### src/rtl/lzrw1_token_scheduler.sv
// lzrw1_token_scheduler
//   Sequences LZRW1 compression of one source string. For every source
//   position it issues a match lookup and waits for the matcher's answer.
//   It then picks a copy or a literal token and hands that token to the
//   compressed-values writer.
//
// Ports
//   clock, reset        single clock, synchronous active-high reset
//   start, srcLength    job request (sampled in IDLE) and source byte count
//   reqValid/reqReady   match-lookup request handshake, reqPos = position
//   rspValid            one-cycle matcher response carrying rspLen,
//                       rspOffset and rspByte
//   Done, controlBit,   writer interface: a token is stored on every
//   length, Offset,     cycle with Done=0
//   OneByte
//   busy, finished      job status (finished pulses once at job end)
//   overflow            sticky, output capacity exhausted
//   outBytes,           compressed bytes / tokens emitted in this job
//   tokenCount
module lzrw1_token_scheduler #(
    parameter int STRINGSIZE = 4096,
    parameter int MINMATCH   = 3,
    parameter int MAXMATCH   = 18
) (
    input  logic        clock,
    input  logic        reset,
    input  logic        start,
    input  logic [12:0] srcLength,
    output logic        reqValid,
    input  logic        reqReady,
    output logic [11:0] reqPos,
    input  logic        rspValid,
    input  logic [4:0]  rspLen,
    input  logic [11:0] rspOffset,
    input  logic [7:0]  rspByte,
    output logic        Done,
    output logic        controlBit,
    output logic [3:0]  length,
    output logic [11:0] Offset,
    output logic [7:0]  OneByte,
    output logic        busy,
    output logic        finished,
    output logic        overflow,
    output logic [12:0] outBytes,
    output logic [12:0] tokenCount
);

    localparam logic [13:0] CAP    = 14'(STRINGSIZE);
    localparam logic [4:0]  MAXLEN = 5'(MAXMATCH);
    localparam logic [4:0]  MINLEN = 5'(MINMATCH);

    typedef enum logic [2:0] {IDLE, REQ, WAIT, EMIT, FINISH} state_t;

    state_t      state;
    logic [12:0] src_len;
    logic [12:0] pos;
    logic [4:0]  tok_len;
    logic        tok_copy;
    logic        tok_fits;
    logic        done_q;

    logic [12:0] remaining;
    logic [4:0]  capped_len;
    logic [4:0]  eff_len;
    logic        is_copy;
    logic        fits;
    logic [12:0] next_pos;

    // Token decision is made from the live response in WAIT and registered.
    // The writer outputs are therefore already valid during the EMIT cycle.
    always_comb begin
        remaining  = src_len - pos;
        capped_len = (rspLen > MAXLEN) ? MAXLEN : rspLen;
        eff_len    = ({8'd0, capped_len} > remaining) ? remaining[4:0] : capped_len;
        is_copy    = (eff_len >= MINLEN) && (rspOffset != 12'd0) &&
                     ({1'b0, rspOffset} <= pos);
        fits       = ({1'b0, outBytes} + (is_copy ? 14'd2 : 14'd1)) <= CAP;
        next_pos   = pos + (tok_copy ? {8'd0, tok_len} : 13'd1);
    end

    // Reset masks Done combinationally, so that no token reaches the writer
    // while reset is high, even when reset lands in an EMIT cycle.
    assign Done = done_q | reset;

    always_ff @(posedge clock) begin
        if (reset) begin
            state      <= IDLE;
            src_len    <= '0;
            pos        <= '0;
            tok_len    <= '0;
            tok_copy   <= 1'b0;
            tok_fits   <= 1'b0;
            done_q     <= 1'b1;
            controlBit <= 1'b0;
            length     <= '0;
            Offset     <= '0;
            OneByte    <= '0;
            reqValid   <= 1'b0;
            reqPos     <= '0;
            busy       <= 1'b0;
            finished   <= 1'b0;
            overflow   <= 1'b0;
            outBytes   <= '0;
            tokenCount <= '0;
        end else begin
            case (state)
                IDLE: begin
                    if (start) begin
                        src_len    <= ({1'b0, srcLength} > CAP) ? CAP[12:0] : srcLength;
                        pos        <= '0;
                        outBytes   <= '0;
                        tokenCount <= '0;
                        overflow   <= 1'b0;
                        busy       <= 1'b1;
                        if (srcLength == 13'd0) begin
                            finished <= 1'b1;
                            state    <= FINISH;
                        end else begin
                            reqValid <= 1'b1;
                            reqPos   <= '0;
                            state    <= REQ;
                        end
                    end
                end
                REQ: begin
                    if (reqReady) begin
                        reqValid <= 1'b0;
                        state    <= WAIT;
                    end
                end
                WAIT: begin
                    if (rspValid) begin
                        tok_len  <= eff_len;
                        tok_copy <= is_copy;
                        tok_fits <= fits;
                        if (fits) begin
                            done_q     <= 1'b0;
                            controlBit <= is_copy;
                            length     <= is_copy ? 4'(eff_len - MINLEN) : 4'd0;
                            Offset     <= is_copy ? rspOffset : 12'd0;
                            OneByte    <= is_copy ? 8'd0 : rspByte;
                        end
                        state <= EMIT;
                    end
                end
                EMIT: begin
                    done_q     <= 1'b1;
                    controlBit <= 1'b0;
                    length     <= '0;
                    Offset     <= '0;
                    OneByte    <= '0;
                    if (tok_fits) begin
                        pos        <= next_pos;
                        outBytes   <= outBytes + (tok_copy ? 13'd2 : 13'd1);
                        tokenCount <= tokenCount + 13'd1;
                        if (next_pos == src_len) begin
                            finished <= 1'b1;
                            state    <= FINISH;
                        end else begin
                            reqValid <= 1'b1;
                            reqPos   <= next_pos[11:0];
                            state    <= REQ;
                        end
                    end else begin
                        overflow <= 1'b1;
                        finished <= 1'b1;
                        state    <= FINISH;
                    end
                end
                FINISH: begin
                    finished <= 1'b0;
                    busy     <= 1'b0;
                    state    <= IDLE;
                end
                default: state <= IDLE;
            endcase
        end
    end

endmodule

### config.mk
export PLATFORM = ihp-sg13g2
export DESIGN_NAME = lzrw1_token_scheduler
export DESIGN_NICKNAME = d
export VERILOG_FILES = /design/src/rtl/lzrw1_token_scheduler.sv
export SDC_FILE = /design/constraint.sdc
export NUM_CORES = 1
export LEC_CHECK = 0
export ABC_AREA = 1
export BUFFER_PORTS_ARGS = -buffer_cell sg13g2_buf_1
export CAP_MARGIN = 20
export CORE_MARGIN = 20
export CORE_UTILIZATION = 58
export DETAILED_ROUTE_END_ITERATION = 16
export GPL_ROUTABILITY_DRIVEN = 0
export GPL_TIMING_DRIVEN = 0
export PLACE_DENSITY_LB_ADDON = 0.15
export SLEW_MARGIN = 40
export SYNTH_ARGS = -nofsm -noshare
export SYNTH_HDL_FRONTEND = slang
export SYNTH_SLANG_ARGS = --single-unit
### constraint.sdc
create_clock -name clock -period 2.8 [get_ports clock]
set_input_delay 0.28 -clock clock [delete_from_list [all_inputs] [get_ports clock]]
set_output_delay 0.28 -clock clock [all_outputs]
set_load 0.03 [all_outputs]
==> PnR_summary.wiki, run 1 <==
{| class="wikitable"
! Metric !! Value
|-
| Part of the total power dissipated in the clock network || 0.242
|-
| Share of the yosys chip area belonging to registers || 0.451
|-
| Startpoint type of the worst setup path || flip-flop
|-
| Total via count after detailed routing || about 7,200
|-
| Post-synthesis compound-gate area fraction || 0.144
|-
| Vias per std cell || roughly 6.1
|-
| Drt initial violations || 583
|-
| Portion of the clock cycle consumed by the worst path in the final layout || 1.10
|-
| Die boundary width || approximately 180 um
|-
| Final-report hold violation count || 0
|-
| Failing checks || max-fanout violations, negative setup slack
|-
| Number of search-and-repair iterations in the first detailed-routing pass || 5
|-
| Pin count of the biggest net entering global routing || 17
|-
| Most common cell in the synthesized netlist || sg13g2_inv_1
|-
| Remaining Overflow, GRT || 0
|-
| Net switching component of the power || 1.65 mW
|-
| PD cells || between 300 and 400 nW/um^2
|-
| Internal power component || between 3 and 4 mW
|-
| Num rows || 36
|-
| Combinational fraction of design power || 0.320
|-
| Area used by multi-input combinational logic || roughly 5300 sq um
|-
| Launching instance or port of the critical path || src_len[0]
|-
| Residual antenna-violating net count after detailed routing || 0
|-
| RR Startpoint || src_len[0]
|-
| Post-synthesis instance area || around 11,000 sq um
|-
| Die Ht || roughly 180 um
|-
| Leading post-synthesis cells by cell area || sg13g2_dfrbpq_1 45%, sg13g2_a21oi_1 6.6%, sg13g2_nand2_1 6.1%
|-
| Critical-path top delay cell || sg13g2_dfrbpq_1
|-
| Hold Crit Start || srcLength[2]
|-
| Synth Warn # || 1
|-
| Ys flop type || sg13g2_dfrbpq_1
|-
| Share of Yosys cell area claimed by the top area cell type || 0.451
|-
| Detailed Place HPWL || approximately 21 mm
|-
| DR WL Metal4 || between 3 and 4 mm
|-
| Clock latency of the later-clocked register in the worst-skew pair || about 0.30 ns
|-
| Total Die Area || approximately 32,000 sq um
|-
| CTS tree || built
|-
| Required time of the worst setup path || about 3.0 ns
|-
| Metal3 WL || 12.2 mm
|-
| Commonest cells post-synth || 105 x sg13g2_inv_1, 104 x sg13g2_dfrbpq_1, 95 x sg13g2_nand2_1
|-
| PnR worst setup slack || -0.290 ns
|-
| Final setup vio count || slightly above 40
|-
| Arrival time of the worst setup path || ~3.3 ns
|-
| Net Sw Frac || 0.302
|-
| Area taken by flip-flops and latches || 5100 sq um
|-
| Total power || roughly 5.5 mW
|-
| Length of routed wiring on Metal2 || 14.8 mm
|-
| Wire length reported by the detailed router || a little over 30 mm
|-
| PortBufs || 109
|-
| Cell taking the most area after synthesis || sg13g2_dfrbpq_1
|-
| Largest family of logic cells by synthesized area || simple AND/OR/NAND/NOR gates
|-
| Peak supply drop || a little under 0.01 V
|-
| Diodes inserted || 0
|-
| Final hold slack || 0.179 ns
|-
| Buffer cell driving the clock tree root || sg13g2_buf_8
|-
| Fraction of power consumed by sequential logic || 0.437
|-
| Kind of critical path || reg -> reg
|-
| Fin. max-slew vios || 0
|-
| DRC || 0
|-
| Clock buffers created by TritonCTS || 17
|-
| Wire per inst || ~26 um
|-
| Crit Path Max Fanout || 4
|-
| Average cell area after synthesis || between 10 and 15 sq um
|-
| Depth of the CTS H-tree || 4
|-
| GRT Total Usage || 0.117
|-
| Total number of nets in the final design || between 1,000 and 1,500
|-
| CP Capture Type || flip-flop
|-
| Slowest Stage Delay on Critical Path || 0.23 ns
|-
| Synth Register Bits || around 100
|-
| Pins over their fanout limit || 1
|-
| Area share of xor/xnor cells in the synthesized design || 0.0257
|-
| Via count of the first global-routing pass || around 6,400
|-
| Fillcell total || 783
|-
| Transition time at the pin with the least slew margin || 0.301 ns
|-
| RSZ-0062 raised after global routing || true
|-
| Number of cells produced by synthesis || between 800 and 900
|-
| Share of cells above drive strength 1 || 0.116
|-
| Count of hold-fix buffers inserted at cts || 0
|-
| Io pins || between 100 and 150
|-
| Clock net sink count || approximately 100
|-
| Synthesized-area fraction occupied by and/or/nand/nor cells || 0.287
|-
| Worst clock skew || around 0.017 ns
|-
| Area grow syn2layout || 33.9%
|-
| Min-delay worst type || in -> reg
|-
| Tap cells || 0
|-
| Clock transition time at the flip-flop clock pins of the worst setup and hold paths || roughly 0.030 ns
|-
| Core ar. || around 19,000 sq um
|-
| Status || complete, but fails checks
|-
| Initial standard-cell utilization of the core || 0.597
|-
| Leakage || ~340 nW
|-
| Global-route wire length before repair || about 42 mm
|-
| Setup Total Neg Slack || -7.73 ns
|-
| Number of distinct library cell variants in the gate-level netlist after synthesis || 31
|-
| Remaining max-slew budget at the tightest pin || 0.880
|-
| Final critical-path required period || between 3 and 4 ns
|-
| Peak clock frequency supported by timing || 0.324 GHz
|-
| Number of antenna violations at the first check in global routing || 0
|-
| Count of max-cap constraint violations || 0
|-
| Clock buffer depth || 2
|-
| Multiplexer fraction of the synthesized cell area || 0
|}
## final timing paths
| check | end | slack (ns) | depth (start not counted) |
|---|---|---|---|
| setup / recovery | length[3] | -0.29 | 32 |
| hold / removal | src_len[2] | 0.18 | 3 |
| setup reg to reg | length[3] | -0.29 | 32 |
| hold reg to reg | reqPos[6] | 0.28 | 2 |
## final cells by class
class / count / share of cell area
tie: 104 / 0.0499
clock buffer: 17 / 0.0495
buffer: 30 / 0.0264
clock inverter: 8 / 0.00288
multi-input combinational: 575 / 0.352
timing repair buffer: 244 / 0.139
sequential: 104 / 0.337
inverter: 114 / 0.0435
## placed cells by master (no fill, tap or decap), types with 6 or more instances in the layout
master           count
sg13g2_xor2_1        7
sg13g2_buf_2        14
sg13g2_a21oi_1      76
sg13g2_buf_16       24
sg13g2_nand2b_1     10
sg13g2_a21o_1        6
sg13g2_a22oi_1      13
sg13g2_nor3_1       27
sg13g2_nor2_2       13
sg13g2_a21oi_2       6
sg13g2_nor2b_1      24
sg13g2_dfrbpq_1     99
sg13g2_inv_2         9
sg13g2_buf_4         7
sg13g2_inv_1       109
sg13g2_nand3_1      73
sg13g2_nand4_1      10
sg13g2_nor2_1       87
sg13g2_nand2_2      38
sg13g2_xnor2_1      13
sg13g2_o21ai_1      67
sg13g2_tiehi       104
sg13g2_nand2_1      79
sg13g2_buf_1       237
sg13g2_buf_8         9
## metal layers
metal	part of all wire	global-route usage	up-vias
Metal1	-	-	3421
Metal2	0.48	0.296	3267
Metal3	0.40	0.177	537
Metal4	0.12	0.00782	15
Metal5	0.0039	0	-
## cell families (layout without fill, tap and decap cells)
logic type,count (synthesis),count (layout)
AO/OA/AOI/OAI,172,172
XOR/XNOR,20,20
buffers and inverters,146,413
flip-flops,104,104
other,1,104
AND/OR/NAND/NOR,383,383
## what timing repair did
action,CTS,global route
pin swaps,30,35
setup endpoints to repair,42,47
resized for setup,45,52
setup buffers,53,61
cloned,0,0
## critical path, delay by kind of cell (launching register included)
| family | cells | cell delay, ns |
|---|---|---|
| AND/OR/NAND/NOR | 17 | 1.33 |
| buffers and inverters | 11 | 0.83 |
| AO/OA/AOI/OAI | 3 | 0.41 |
| flip-flops | 1 | 0.23 |
| XOR/XNOR | 1 | 0.18 |
## power by group through the flow
stage	combinational, mW	sequential [mW]	clock (mW)
after floorplan	0.915	2.45	0
after global placement	1.28	2.39	0
after detailed placement	1.35	2.40	0
after CTS	1.48	2.38	1.34
after global routing	1.88	2.40	1.39
final	1.75	2.38	1.32
## stage by stage
step | cell area (sq um) | util | setup slack [ns] | std cells
after global routing | 15100 | 0.799 | -0.522 | 1196
after CTS | 14400 | 0.762 | -0.0129 | 1145
after detailed placement | 13100 | 0.690 | -0.709 | 1069
after global placement | 12800 | 0.678 | -0.161 | 1038
after floorplan | 12100 | - | 0.371 | 929
final | 15100 | 0.799 | -0.290 | 1196
## flip-flops by register name (all words and copies together), names as in the netlist
name and cells:
tokenCount 13, busy 1, state 3, tok_copy 1
controlBit 1, Offset 12, outBytes 13, reqValid 1
tok_len 5, done_q 1, finished 1, reqPos 12
src_len 13, tok_fits 1, length 4, OneByte 8
overflow 1, pos 13
Note: power is estimated with default switching activity, not from simulation.
==> run 2, diff against run 1 <==
ABC_AREA = default   (was 1)
CORE_UTILIZATION = 59   (was 58)
==> run 2 against run 1 <==
- cell count decreased by 2.7%
- synthesized area increased by 11%
- the flow finishes with violations (max-fanout violations)
- critical endpoint is now OneByte[7]
- combinational power decreased by 71%
- final area up 0.26%
- critical path depth fell by 14
- global-route usage decreased by 0.57 points
- wire length shrank 7.7%
- first-iteration DRC count is 31% lower
- synthesized cell count rose by 7.4%
- flip-flop and latch count did not move
- largest cell class unchanged
==> PnR_summary.wiki, run 2 <==
{| class="wikitable"
! Metric !! Value
|-
| R2R setup slack || 0.20 ns (+0.49 ns)
|-
| Fraction of power consumed by sequential logic || 0.535 (+0.098)
|-
| Final-report hold violation count || 0 (unchanged)
|-
| Wire per inst || 24.3 um (-5.2%)
|-
| Share of the yosys chip area belonging to registers || 0.407 (-0.0435)
|-
| Clock transition time at the flip-flop clock pins of the worst setup and hold paths || 0.03 ns (about the same)
|-
| Share of cells above drive strength 1 || 0.0524 (-0.0638)
|-
| Post-synthesis instance area || 12,500 sq um (+11%)
|-
| Post-route insts no fill || 1,164 (-2.7%)
|-
| Number of cells produced by synthesis || 887 (+7.4%)
|-
| Most common library cell in the layout ignoring fill and taps || sg13g2_buf_1
|-
| Average cell area after synthesis || 14.1 sq um (+3.1%)
|-
| Depth of the CTS H-tree || 4 (unchanged)
|-
| Remaining Overflow, GRT || 0 (unchanged)
|-
| Status || complete, but fails checks
|-
| Detailed Place HPWL || 23.1 mm (+10%)
|-
| CP Capture Type || flip-flop
|-
| Vias per std cell || 5.87 (-3.1%)
|-
| Reg2Reg Depth || 18 (-44%)
|-
| Share of Yosys cell area claimed by the top area cell type || 0.407 (-0.0435)
|-
| Drt initial violations || 405 (-31%)
|-
| Via count of the first global-routing pass || 6,652 (+4.4%)
|-
| Pins over their fanout limit || 1 (unchanged)
|-
| Pin count of the biggest net entering global routing || 17 (unchanged)
|-
| Synth Warn # || 1 (unchanged)
|-
| RR Startpoint || pos[3]
|-
| Transition time at the pin with the least slew margin || 0.542 ns (+0.241 ns)
|-
| Number of search-and-repair iterations in the first detailed-routing pass || 5 (unchanged)
|-
| Die boundary width || 186 um (+3.4%)
|-
| Clock buffer depth || 2 (unchanged)
|-
| Die Ht || 186 um (+3.4%)
|-
| Fin. max-slew vios || 0 (unchanged)
|-
| Part of the total power dissipated in the clock network || 0.336 (+0.094)
|-
| Tap cells || 0 (unchanged)
|-
| Total via count after detailed routing || 6,831 (-5.6%)
|-
| GRT Total Usage || 0.111 (-0.00569)
|-
| Min-delay worst type || in -> reg
|-
| Area grow syn2layout || 21.3%
|-
| Kind of critical path || reg -> reg
|-
| Portion of the clock cycle consumed by the worst path in the final layout || 0.928 (-0.176)
|-
| Peak clock frequency supported by timing || 0.385 GHz (+19%)
|-
| Peak supply drop || 0.00370 V (-62%)
|-
| PortBufs || 108 (-0.92%)
|-
| DRC || 0 (unchanged)
|-
| Critical path capture point || OneByte[7]
|-
| Required time of the worst setup path || 2.97 ns (about the same)
|-
| Net Sw Frac || 0.199 (-0.103)
|-
| Internal power component || 3.12 mW (-18%)
|-
| Ys flop type || sg13g2_dfrbpq_1
|-
| Synth Register Bits || 104 (unchanged)
|-
| Leakage || 403 nW (+19%)
|-
| CTS tree || built
|-
| PnR worst setup slack || 0.202 ns (+0.492 ns)
|-
| Cell Count Post-Placement || 1,133 (+6.0%)
|-
| Clock latency of the later-clocked register in the worst-skew pair || 0.30 ns (about the same)
|-
| Num rows || 37 (+2.8%)
|-
| Remaining max-slew budget at the tightest pin || 0.784 (-0.0959)
|-
| Total Die Area || 34,500 sq um (+6.8%)
|-
| Residual antenna-violating net count after detailed routing || 0 (unchanged)
|-
| Failing checks || max-fanout violations
|-
| Arrival time of the worst setup path || 2.77 ns (-0.49 ns)
|-
| Cell taking the most area after synthesis || sg13g2_dfrbpq_1
|-
| Initial standard-cell utilization of the core || 0.615 (+0.0184)
|-
| Clock net sink count || 104 (unchanged)
|-
| Number of antenna violations at the first check in global routing || 0 (unchanged)
|-
| Clock buffers created by TritonCTS || 17 (unchanged)
|-
| Number of distinct library cell variants in the gate-level netlist after synthesis || 33 (+6.5%)
|-
| Critical R2R Capture || OneByte[7]
|-
| Most common cell in the synthesized netlist || sg13g2_dfrbpq_1
|-
| Total number of nets in the final design || 1,201 (-2.6%)
|-
| Io pins || 111 (unchanged)
|-
| Leading cell types in the layout, fill and taps excluded || 178 x sg13g2_buf_1, 104 x sg13g2_dfrbpq_1, 104 x sg13g2_tiehi
|-
| Leading post-synthesis cells by cell area || sg13g2_dfrbpq_1 41%, sg13g2_o21ai_1 5.4%, sg13g2_nor2_1 5.4%
|-
| Crit Path Max Fanout || 8 (+4)
|-
| Worst clock skew || 0.0126 ns (-0.00393 ns)
|-
| Final setup vio count || 0 (-100%)
|-
| Commonest cells post-synth || 104 x sg13g2_dfrbpq_1, 93 x sg13g2_nor2_1, 75 x sg13g2_o21ai_1
|-
| Global-route wire length before repair || 43.7 mm (+3.7%)
|-
| Buffer cell driving the clock tree root || sg13g2_buf_8
|-
| Net switching component of the power || 0.775 mW (-53%)
|-
| Launching instance or port of the critical path || pos[3]
|-
| Diodes inserted || 0 (unchanged)
|-
| Post-Place Worst Slack || 0.0603 ns (+0.769 ns)
|-
| Count of hold-fix buffers inserted at cts || 0 (unchanged)
|-
| Core ar. || 20,300 sq um (+7.4%)
|-
| Final critical-path required period || 2.60 ns (-0.492 ns)
|-
| Combinational fraction of design power || 0.129 (-0.191)
|-
| PD cells || 256 nW/um^2 (-29%)
|-
| Count of max-cap constraint violations || 0 (unchanged)
|-
| Startpoint type of the worst setup path || flip-flop
|-
| Wire length reported by the detailed router || 28.3 mm (-7.7%)
|}
-- run 2: cell types whose count changed after synthesis, sizes merged, moves of 19 or more --
| cell | previous run | this run |
|---|---|---|
| nand2b | 11 | 44 |
| a22oi | 13 | 32 |
| xnor2 | 13 | 44 |
| inv | 114 | 68 |
| nand2 | 117 | 55 |
| buf | 32 | 63 |
| nand3 | 73 | 36 |
-- run 2: cells by family after synthesis --
kind of cell,after synthesis,synth area share
other,1,0.000580
buffers and inverters,131,0.0766
AOI/OAI and AO/OA,199,0.159
and+or+nand+nor,380,0.270
muxes,10,0.0145
xor gates and xnor gates,62,0.0719
DFF,104,0.407
-- run 2: worst min path at each step --
stage | from | endpoint | slack, ns | depth (start not counted)
finish | rspByte[4] | OneByte[4] | 0.15 | 3
floorplan | done_q | done_q | 0.27 | 2
global route | rspByte[2] | OneByte[2] | 0.12 | 3
detailed placement | overflow | overflow | 0.28 | 2
global placement | busy | busy | 0.27 | 2
CTS | rspByte[4] | OneByte[4] | 0.14 | 3
-- run 2: area by class of cell --
class / instances / area [sq um]
flip-flops and latches: 104 / 5090
clock inverters: 8 / 43.5
tie cells: 104 / 755
clock buffers: 17 / 749
inverters: 68 / 372
fillers: 951 / 5170
multi-input cells: 651 / 6480
plain buffers: 63 / 588
repair buffers: 149 / 1090
-- run 2: through the flow --
stage / util / cell area, sq um / hold slack [ns] / total power [mW] / TNS [ns]
after floorplan: - / 13300 / 0.272 / 2.44 / 0
after global placement: 0.690 / 14000 / 0.271 / 2.56 / 0
after detailed placement: 0.703 / 14300 / 0.281 / 2.58 / 0
after CTS: 0.742 / 15100 / 0.135 / 3.90 / 0
after global routing: 0.746 / 15200 / 0.119 / 4.02 / -0.00357
final: 0.746 / 15200 / 0.147 / 3.89 / 0
-- run 2: timing repair --
action / 4_1_cts / 5_1_grt
setup buffers: 0 / 6
hold endpoints to repair: 0 / 0
endpoints found under the setup margin: 0 / 25
gates resized for setup: 0 / 12
-- run 2: per-layer routing --
metal / wire [um] / vias to the layer above / GRT usage / share of wire
Metal5: 59 / - / 0 / 0.0021
Metal4: 1450 / 13 / 0.00184 / 0.051
Metal2: 14100 / 3044 / 0.272 / 0.50
Metal3: 12800 / 233 / 0.180 / 0.45
Metal1: - / 3541 / - / -
-- run 2: power groups by stage --
stage | logic [mW] | clock network (mW) | registers [mW]
2_1_floorplan | 0.329 | 0 | 2.11
4_1_cts | 0.486 | 1.33 | 2.08
6_report | 0.503 | 1.31 | 2.08
3_5_place_dp | 0.482 | 0 | 2.10
5_1_grt | 0.551 | 1.39 | 2.08
3_3_place_gp | 0.463 | 0 | 2.10
-- run 2: worst max-delay path, cell delays in order (launching register included) --
cell and delay [ns]:
sg13g2_dfrbpq_1 0.17, sg13g2_buf_4 0.08, sg13g2_buf_2 0.13, sg13g2_nor2b_1 0.12, sg13g2_or3_1 0.17, sg13g2_a21o_1 0.14, sg13g2_a221oi_1 0.23, sg13g2_a221oi_1 0.16
sg13g2_xnor2_1 0.16, sg13g2_a221oi_1 0.12, sg13g2_nand4_1 0.16, sg13g2_buf_4 0.12, sg13g2_a221oi_1 0.14, sg13g2_buf_2 0.11, sg13g2_o21ai_1 0.06, sg13g2_buf_4 0.10
sg13g2_buf_8 0.08, sg13g2_buf_2 0.12, sg13g2_o21ai_1 0.11
